### src/rtl/ccu_pkg.sv
// Shared types and defaults for the clock control unit.
// The macro CCU_PROTO_CHK_EN enables the handshake protocol checker in ccu_clk_ctrl.
package ccu_pkg;

    typedef enum logic [1:0] {
        OFF   = 2'd0,
        WAKE  = 2'd1,
        ON    = 2'd2,
        SLEEP = 2'd3
    } ccu_state_e;

    localparam int unsigned CCU_NUM_SLICES    = 7;
    localparam int unsigned CCU_ACK_DLY       = 20;
    localparam int unsigned CCU_DEASSERT_DLY  = 30;
    localparam int unsigned CCU_CLK_DIV       = 1;
    localparam int unsigned CCU_USYNC_PERIOD  = 16;

    // Bits needed to hold the values 0..max_val-1.
    function automatic int unsigned ccu_cnt_w(input int unsigned max_val);
        return (max_val <= 2) ? 1 : $clog2(max_val);
    endfunction

endpackage

### src/rtl/ccu_slice.sv
// One clock slice: request FSM, wake/sleep delay counter, divider and
// flop-based clock gate.
module ccu_slice
    import ccu_pkg::*;
#(
    parameter int unsigned ACK_DLY      = CCU_ACK_DLY,
    parameter int unsigned DEASSERT_DLY = CCU_DEASSERT_DLY,
    parameter int unsigned CLK_DIV      = CCU_CLK_DIV,
    parameter int unsigned CW           = 5,
    parameter int unsigned DW           = 1
) (
    input  logic       clk,
    input  logic       rst,
    input  logic       clkreq,
    input  logic       global_rst_b,
    input  logic       pwell_pok,
    output logic       slice_clk,
    output logic       clkack,
    output ccu_state_e state
);

    logic          eff_req;
    logic          div_en;
    logic [CW-1:0] cnt;
    logic [DW-1:0] div;

    assign eff_req = pwell_pok & (clkreq | ~global_rst_b);
    // A high phase is always completed, so the clock only ever stops low.
    assign div_en  = (state == ON) | slice_clk;

    always_ff @(posedge clk) begin
        if (rst || !pwell_pok) begin
            state     <= OFF;
            cnt       <= '0;
            div       <= '0;
            slice_clk <= 1'b0;
            clkack    <= 1'b0;
        end else begin
            if (div_en) begin
                if (div == DW'(CLK_DIV - 1)) begin
                    div       <= '0;
                    slice_clk <= ~slice_clk;
                end else begin
                    div <= div + DW'(1);
                end
            end

            // Transitions always run to completion; a changed request is
            // picked up from the following stable state.
            case (state)
                OFF: begin
                    if (eff_req) begin
                        state <= WAKE;
                        cnt   <= CW'(ACK_DLY - 1);
                    end
                end
                WAKE: begin
                    if (cnt == '0) begin
                        state  <= ON;
                        clkack <= 1'b1;
                    end else begin
                        cnt <= cnt - CW'(1);
                    end
                end
                ON: begin
                    if (!eff_req) begin
                        state <= SLEEP;
                        cnt   <= CW'(DEASSERT_DLY - 1);
                    end
                end
                SLEEP: begin
                    if (cnt == '0) begin
                        state  <= OFF;
                        clkack <= 1'b0;
                    end else begin
                        cnt <= cnt - CW'(1);
                    end
                end
                default: state <= OFF;
            endcase
        end
    end

endmodule

### src/rtl/ccu_clk_ctrl.sv
// Clock control unit: NUM_SLICES independent slices, shared usync counter.
// Define CCU_PROTO_CHK_EN to build the sticky clkreq protocol checker.
module ccu_clk_ctrl
    import ccu_pkg::*;
#(
    parameter int unsigned NUM_SLICES   = CCU_NUM_SLICES,
    parameter int unsigned ACK_DLY      = CCU_ACK_DLY,
    parameter int unsigned DEASSERT_DLY = CCU_DEASSERT_DLY,
    parameter int unsigned CLK_DIV      = CCU_CLK_DIV,
    parameter int unsigned USYNC_PERIOD = CCU_USYNC_PERIOD
) (
    input  logic                  clk,
    input  logic                  rst,
    input  logic [NUM_SLICES-1:0] clkreq,
    input  logic [NUM_SLICES-1:0] global_rst_b,
    input  logic [NUM_SLICES-1:0] pwell_pok,
    output logic [NUM_SLICES-1:0] slice_clk,
    output logic [NUM_SLICES-1:0] clkack,
    output logic [NUM_SLICES-1:0] usync,
    output logic                  proto_err
);

    localparam int unsigned MAX_DLY = (ACK_DLY > DEASSERT_DLY) ? ACK_DLY : DEASSERT_DLY;
    localparam int unsigned CW      = ccu_cnt_w(MAX_DLY);
    localparam int unsigned DW      = ccu_cnt_w(CLK_DIV);
    localparam int unsigned UW      = ccu_cnt_w(USYNC_PERIOD);

    ccu_state_e            st [NUM_SLICES];
    logic [NUM_SLICES-1:0] on_vec;
    logic [UW-1:0]         ucnt;

    for (genvar i = 0; i < NUM_SLICES; i++) begin : g_slice
        ccu_slice #(
            .ACK_DLY      (ACK_DLY),
            .DEASSERT_DLY (DEASSERT_DLY),
            .CLK_DIV      (CLK_DIV),
            .CW           (CW),
            .DW           (DW)
        ) u_slice (
            .clk          (clk),
            .rst          (rst),
            .clkreq       (clkreq[i]),
            .global_rst_b (global_rst_b[i]),
            .pwell_pok    (pwell_pok[i]),
            .slice_clk    (slice_clk[i]),
            .clkack       (clkack[i]),
            .state        (st[i])
        );
        assign on_vec[i] = (st[i] == ON);
    end

    always_ff @(posedge clk) begin
        if (rst) begin
            ucnt  <= '0;
            usync <= '0;
        end else if (ucnt == UW'(USYNC_PERIOD - 1)) begin
            ucnt  <= '0;
            usync <= on_vec;
        end else begin
            ucnt  <= ucnt + UW'(1);
            usync <= '0;
        end
    end

`ifdef CCU_PROTO_CHK_EN
    logic [NUM_SLICES-1:0] req_q;
    logic [NUM_SLICES-1:0] viol;

    // clkreq must hold steady through a transition and must not drop while
    // the slice is already off and powered.
    always_comb begin
        viol = '0;
        for (int i = 0; i < NUM_SLICES; i++) begin
            viol[i] = (((st[i] == WAKE) || (st[i] == SLEEP)) && (clkreq[i] != req_q[i]))
                    || ((st[i] == OFF) && pwell_pok[i] && req_q[i] && !clkreq[i]);
        end
    end

    always_ff @(posedge clk) begin
        if (rst) begin
            req_q     <= '0;
            proto_err <= 1'b0;
        end else begin
            req_q <= clkreq;
            if (|viol) proto_err <= 1'b1;
        end
    end
`else
    assign proto_err = 1'b0;
`endif

endmodule

### config.mk
export PLATFORM = asap7
export DESIGN_NAME = ccu_clk_ctrl
export DESIGN_NICKNAME = d
export VERILOG_FILES = /design/src/rtl/ccu_pkg.sv /design/src/rtl/ccu_slice.sv /design/src/rtl/ccu_clk_ctrl.sv
export SDC_FILE = /design/constraint.sdc
export NUM_CORES = 1
export LEC_CHECK = 0
export BUFFER_PORTS_ARGS = -buffer_cell BUFx2_ASAP7_75t_R
export CAP_MARGIN = 20
export CORE_ASPECT_RATIO = 0.6
export CORE_MARGIN = 1.5
export CORE_UTILIZATION = 25
export CORNER = BC
export DETAILED_ROUTE_END_ITERATION = 7
export GPL_TIMING_DRIVEN = 0
export PLACE_DENSITY = 0.46
export SLEW_MARGIN = 20
export SYNTH_ARGS = -nofsm -noshare
export SYNTH_HDL_FRONTEND = slang
export SYNTH_SLANG_ARGS = --single-unit
### constraint.sdc
# times in ps, capacitances in fF
create_clock -name clk -period 175 [get_ports clk]
set_clock_uncertainty 10 [all_clocks]
set_input_delay 17.5 -clock clk [delete_from_list [all_inputs] [get_ports clk]]
set_output_delay 17.5 -clock clk [all_outputs]
set_load 2 [all_outputs]
==> results by group, run 1 <==
Status
  • Status: finished clean

Placed design
  • Placement Setup Slack: -10.9 ps
  • Area post-placement: 62.0 um2
  • Gpl congestion: slightly above 0.5
  • Post-DP HPWL: 782 um
  • Port bufs: 43
  • DP Cell Count: 563

Global route
  • Tot GR Track Use: under 10%
  • M4 GRT Util: 1.72%
  • Total gr overflow: 0
  • GR peak layer: M2
  • Vias in the first global route: 3663
  • Largest net degree at the start of global routing: 15
  • M3 Track Usage GR: 7.29%
  • GRT M2 Usage: 10.0%
  • First-pass GRT wire length: 1.75 mm

Die
  • I/O pin total: 45
  • Die area: roughly 330 um2
  • Die width: 22.3 um
  • Die Ht: 14.6 um
  • CORE AREA: roughly 220 um2
  • Row cnt: 42
  • Starting density of the core: 25.6%

Setup path
  • CP Class: reg -> reg
  • Critical Path Most Common Cell: AND3x4
  • Crit path launch type: register
  • Worst Path Max Fanout: 5
  • Reg2Reg Setup Slack: between 1.5 and 2 ps
  • Peak per-stage delay on the critical path: 41 ps
  • CP Data Required Time: around 200 ps
  • Cells along the critical path: BUFx6f > AND3x4 > AND3x4 > NAND2x2 > OA211x2 > AOI211x1
  • Family with the most delay on the worst path: simple AND/OR/NAND/NOR gates
  • Crit path DAT: ~200 ps
  • Critical path endpoint category: register
  • CP max-delay cell: DFFHQNx1
  • Buffers plus inverters on the worst setup path: 1

Hold path
  • Worst hold-check path type: in -> reg

Clock network
  • H-tree levels: 3
  • CTS tree: done
  • Clk slew on worst S/H paths: 25 ps
  • Root Buffer: BUFx4
  • Cts bufs inserted: 9
  • Clock Latency Late Sink: between 50 and 60 ps
  • Clk buf depth: 2
  • CTS sink count: between 70 and 80

Synthesis
  • Syn Inst Count: 436
  • Sequential share of the synthesized area: 38.6%
  • Yosys reg bits: 74
  • Mean Syn Cell Area: 0.128 um2
  • Synth Flop Type: DFFHQNx1
  • Yosys warns: 1
  • Asr flop ratio synth: 0%
  • Post-synthesis instance area: 55.9 um2
  • Syn Nets: around 460
  • Post-synth cell types: 30

Routing
  • Antenna-violating nets left: 0
  • Post-detailed-route DRC marker count: 0
  • Drt pass-1 iters: 2
  • Initial DRC Count: 72
  • Per-cell routed wire length: 1.76 um
  • DR vias/cell: 6.22
  • DR vias: 3914
  • Routed WL: 1.11 mm

Finish
  • Most common cell after layout, fill and taps aside: BUFx2
  • Share of layout cells above drive strength 1: 48.3%
  • Fillers: around 1000
  • # diodes: 0
  • Layout Nets: 563
  • Area grow syn2layout: 24.2%
  • Commonest cells after routing, fill and taps aside: BUFx2, DFFHQNx1, INVx1, NAND2x1, BUFx3
  • Final instance area: 69.4 um2
  • Finished Layout Cells: approximately 630

Timing
  • Max Clock Freq: between 5000 and 6000 MHz
  • Tcrit/Tclk final: 98.9%
  • Crit path time final: 173 ps
  • RSZ-0062 raised after global routing: yes
  • Worst slew margin: between 80% and 90%
  • Final setup viols: 0
  • Fin worst setup slack: 1.93 ps
  • Final hold vios: 0
  • Slew Viols, Final: 0
  • Slew @ Worst Pin: between 50 and 60 ps

Power and ir drop
  • Worst VDD drop: 8.70 mV
  • Leakage power total: roughly 48 nW
  • PD cells: 24600 nW/um2
  • Power, Total: 1.71 mW

Run
  • Max-cap violations: 0
[registers in the layout, summed over array words and instances (netlist names)]
signal and flops:
g_slice.u_slice.clkack 7, ucnt 4, g_slice.u_slice.cnt 35, g_slice.u_slice.slice_clk 7, usync 7, g_slice.u_slice.state 14
[Yosys cell counts (11+ instances only)]
cell | number | share of area (%)
AND2x2 | 23 | 3.6
AND3x1 | 16 | 2.5
AND4x1 | 16 | 2.9
AO21x1 | 23 | 3.6
AOI211x1 | 11 | 3.4
BUFx2 | 18 | 2.3
DFFHQNx1 | 74 | 39
INVx1 | 61 | 4.8
NAND2x1 | 39 | 6.1
NOR2x1 | 23 | 3.6
OA211x2 | 29 | 6.0
OA21x2 | 20 | 3.7
XNOR2x2 | 13 | 3.7
[power by group]
part | total (mW) | internal [mW] | switching (mW)
registers | 0.692 | 0.670 | 0.0220
clock network | 0.708 | 0.438 | 0.270
logic | 0.308 | 0.164 | 0.144
[metrics by stage]
step,setup TNS [ps],util (%),hold slack [ps]
after floorplan,-19.3,-,2.76
after global placement,-116,28.4,21.5
after detailed placement,-136,28.4,21.8
after CTS,0,31.2,0.0906
after global routing,-3.40,31.8,0.465
final,0,31.8,1.33
[area by class of cell]
class | instances | area (um2) | area share [%]
well taps | 84 | 2.45 | 3.53
clock buffers | 13 | 2.67 | 3.84
clock inverters | 3 | 0.496 | 0.714
flip-flops and latches | 74 | 21.7 | 31.3
plain buffers | 27 | 2.39 | 3.44
multi-input cells | 270 | 29.5 | 42.5
repair buffers | 96 | 7.45 | 10.7
tie cells | 1 | 0.0437 | 0.0630
inverters | 61 | 2.70 | 3.88
[worst reg2reg max path: cells and delay by family (launching register included)]
family,cells,stage delay (ps)
compound gates,2,43
buf+inv,1,15
flops,1,41
simple gates,3,56
[timing repair]
item                                    CTS  global route
setup buffers                            15            16
hold buffers                             22             0
endpoints found under the setup margin   14            20
hold endpoints to repair                 44             0
resized for setup                         7             7
pin swaps                                 0             2
[metal layers]
layer | part of all wire [%] | wire length, um
M3 | 44 | 490
M6 | 0 | 0
M2 | 47 | 521
M4 | 5.6 | 62
M7 | 0 | 0
M5 | 3.2 | 36
[kinds of logic after synthesis]
kind of cell	share of synthesized area [%]
AOI/OAI and AO/OA	22.6
buffers and inverters	9.52
other	0.0782
xor gates and xnor gates	6.02
DFF	38.6
adders and majority gates	0.235
and+or+nand+nor	23.0
[final timing paths]
kind / from / endpoint / cells past startpoint
worst max-delay path: g_slice[6].u_slice.cnt[0] / g_slice[6].u_slice.cnt[2] / 6
worst min-delay path: rst / g_slice[0].u_slice.cnt[4] / 5
worst max register to register: g_slice[6].u_slice.cnt[0] / g_slice[6].u_slice.cnt[2] / 6
worst min register to register: g_slice[6].u_slice.slice_clk / g_slice[6].u_slice.slice_clk / 1
No activity file was read; power rests on OpenSTA's default activity.
==> run 2, diff against run 1 <==
--- a/config.mk
+++ b/config.mk
@@ -5,10 +5,11 @@
 export SDC_FILE = /design/constraint.sdc
 export NUM_CORES = 1
 export LEC_CHECK = 0
+export ABC_CLOCK_PERIOD_IN_PS = 175
 export BUFFER_PORTS_ARGS = -buffer_cell BUFx2_ASAP7_75t_R
 export CAP_MARGIN = 20
 export CORE_ASPECT_RATIO = 0.6
-export CORE_MARGIN = 1.5
+export CORE_MARGIN = 2.5
 export CORE_UTILIZATION = 25
 export CORNER = BC
 export DETAILED_ROUTE_END_ITERATION = 7
==> results by group, run 2 (synthesized netlist as in run 1, its figures left out) <==
Run
  • Max-cap violations: 0

Clock network
  • Root Buffer: BUFx4
  • Clock Latency Late Sink: 49 ps
  • Cts bufs inserted: 9
  • Clk slew on worst S/H paths: around 20 ps
  • CTS tree: done
  • H-tree levels: 3
  • CTS sink count: 74
  • Clk buf depth: 2

Timing
  • Final setup viols: 0
  • Slew Viols, Final: 0
  • Max Clock Freq: between 5000 and 6000 MHz
  • Worst slew margin: 82.8%
  • Slew @ Worst Pin: ~55 ps
  • Final hold vios: 0
  • Fin worst setup slack: around 2.4 ps
  • Hold slack: 3.39 ps
  • Setup TNS: 0 ps
  • Tcrit/Tclk final: a little under 100%
  • Crit path time final: around 170 ps
  • RSZ-0062 raised after global routing: no

Global route
  • Total gr overflow: 0
  • Tot GR Track Use: 3.45%
  • Vias in the first global route: around 3600
  • Largest net degree at the start of global routing: 13
  • First-pass GRT wire length: ~1.8 mm

Die
  • CORE AREA: approximately 220 um2
  • Die width: ~24 um
  • Die Ht: 16.6 um
  • I/O pin total: 45
  • Row cnt: 42
  • Starting density of the core: 25.6%
  • Die area: 403 um2

Routing
  • Antenna-violating nets left: 0
  • Routed WL: approximately 1.1 mm
  • Post-detailed-route DRC marker count: 0
  • Initial DRC Count: 91
  • DR vias/cell: roughly 6.3
  • DR vias: 4003
  • Per-cell routed wire length: 1.80 um
  • Drt pass-1 iters: 2

Placed design
  • Gpl congestion: 0.547
  • Placement Setup Slack: -11.0 ps
  • Post-DP HPWL: ~830 um
  • Port bufs: 43

Finish
  • Share of layout cells above drive strength 1: 48.4%
  • Most flop-heavy register: g_slice.u_slice.cnt
  • Top flop regs: g_slice.u_slice.cnt (35), g_slice.u_slice.state (14)
  • Multi-input gate area: 29.5 um2
  • Post-layout util: 31.7%
  • Largest register FFs: 35
  • # diodes: 0
  • Sequential Area: ~22 um2
  • Most common cell after layout, fill and taps aside: BUFx2
  • Layout Nets: 566
  • Fillers: ~1000
  • Commonest cells after routing, fill and taps aside: BUFx2, DFFHQNx1, INVx1, NAND2x1, BUFx3
  • Area grow syn2layout: 23.5%

Setup path
  • Worst Path Max Fanout: 9
  • CP Data Required Time: 206 ps
  • Crit path launch type: register
  • Crit path DAT: 203 ps
  • CP Class: reg -> reg
  • Critical path endpoint category: register

Power and ir drop
  • Clock Power Share: 37.0%
  • Worst VDD drop: 6.47 mV
  • Comb pwr share: 19.6%
  • Power, Total: around 1.6 mW
  • Sw Ratio: approximately a quarter
  • Cell Int Power: 1.19 mW
  • PD cells: 23100 nW/um2
  • Flop pwr share: a little over two fifths
  • Leakage power total: 47.6 nW
  • Switch Pwr: 0.407 mW

Hold path
  • Worst hold-check path type: in -> reg

Status
  • Status: finished clean
-- run 2: changes by cell type in the layout (fill, tap and decap cells not counted) --
cell          previous run  this run
BUFx12                   0         1
BUFx2                   83        84
BUFx24                   4         2
BUFx3                   34        35
BUFx4f                   2         3
BUFx6f                   4         7
CKINVDCx5p33             1         0
DFFHQNx1                65        67
DFFHQNx2                 9         7
INVx1                   59        58
INVx2                    2         3
INVx5                    1         0
-- run 2: critical path, stage by stage, from the launching register on --
cell	delay, ps
DFFHQNx1	39
BUFx4f	19
NAND2x1	8
AO211x2	17
OA211x2	28
BUFx6f	15
NAND2x1	7
OA211x2	20
-- run 2: power groups by stage --
stage	Combinational [mW]	Sequential (mW)	Clock [mW]
floorplan	0.236	0.719	0
global placement	0.271	0.721	0
detailed placement	0.271	0.721	0
CTS	0.300	0.693	0.605
global route	0.328	0.693	0.621
finish	0.313	0.692	0.590
-- run 2: metal layers --
layer | track usage [%] | vias up | routed length (um)
M7 | 0 | - | 0
M6 | 0 | 0 | 0
M5 | 1.15 | 0 | 46
M4 | 1.68 | 44 | 79
M3 | 6.19 | 152 | 511
M2 | 7.85 | 2148 | 499
M1 | - | 1659 | -
-- run 2: worst paths after layout --
| check | startpoint | endpoint | slack (ps) | depth (start not counted) |
|---|---|---|---|---|
| worst max-delay path | g_slice[1].u_slice.state[0] | g_slice[1].u_slice.cnt[0] | 2 | 7 |
| worst min-delay path | pwell_pok[6] | g_slice[6].u_slice.cnt[3] | 3 | 4 |
| worst max register to register | g_slice[1].u_slice.state[0] | g_slice[1].u_slice.cnt[0] | 2 | 7 |
| worst min register to register | g_slice[6].u_slice.slice_clk | g_slice[6].u_slice.slice_clk | 28 | 1 |
-- run 2: repair_timing --
action / in CTS / in global routing
gates cloned: 0 / 0
hold endpoints to repair: 42 / 0
resized for setup: 7 / 6
setup buffers: 15 / 18
pin swaps: 0 / 2
hold buffers: 22 / 0
endpoints found under the setup margin: 16 / 18
-- run 2: final cells by class --
class / instances / share of cell area [%]
Clock buffer: 15 / 3.38
Timing Repair Buffer: 98 / 11.1
Clock inverter: 1 / 0.106
Sequential cell: 74 / 31.4
Buffer: 28 / 3.71
Tap cell: 84 / 3.55
Tie cell: 1 / 0.0633
Inverter: 61 / 3.93
Multi-Input combinational cell: 270 / 42.8
-- run 2: stage by stage --
step	std cells	area, um2
after global routing	632	69.1
after floorplan	436	56.4
after global placement	563	62.0
final	632	69.1
after CTS	616	67.5
after detailed placement	563	62.0
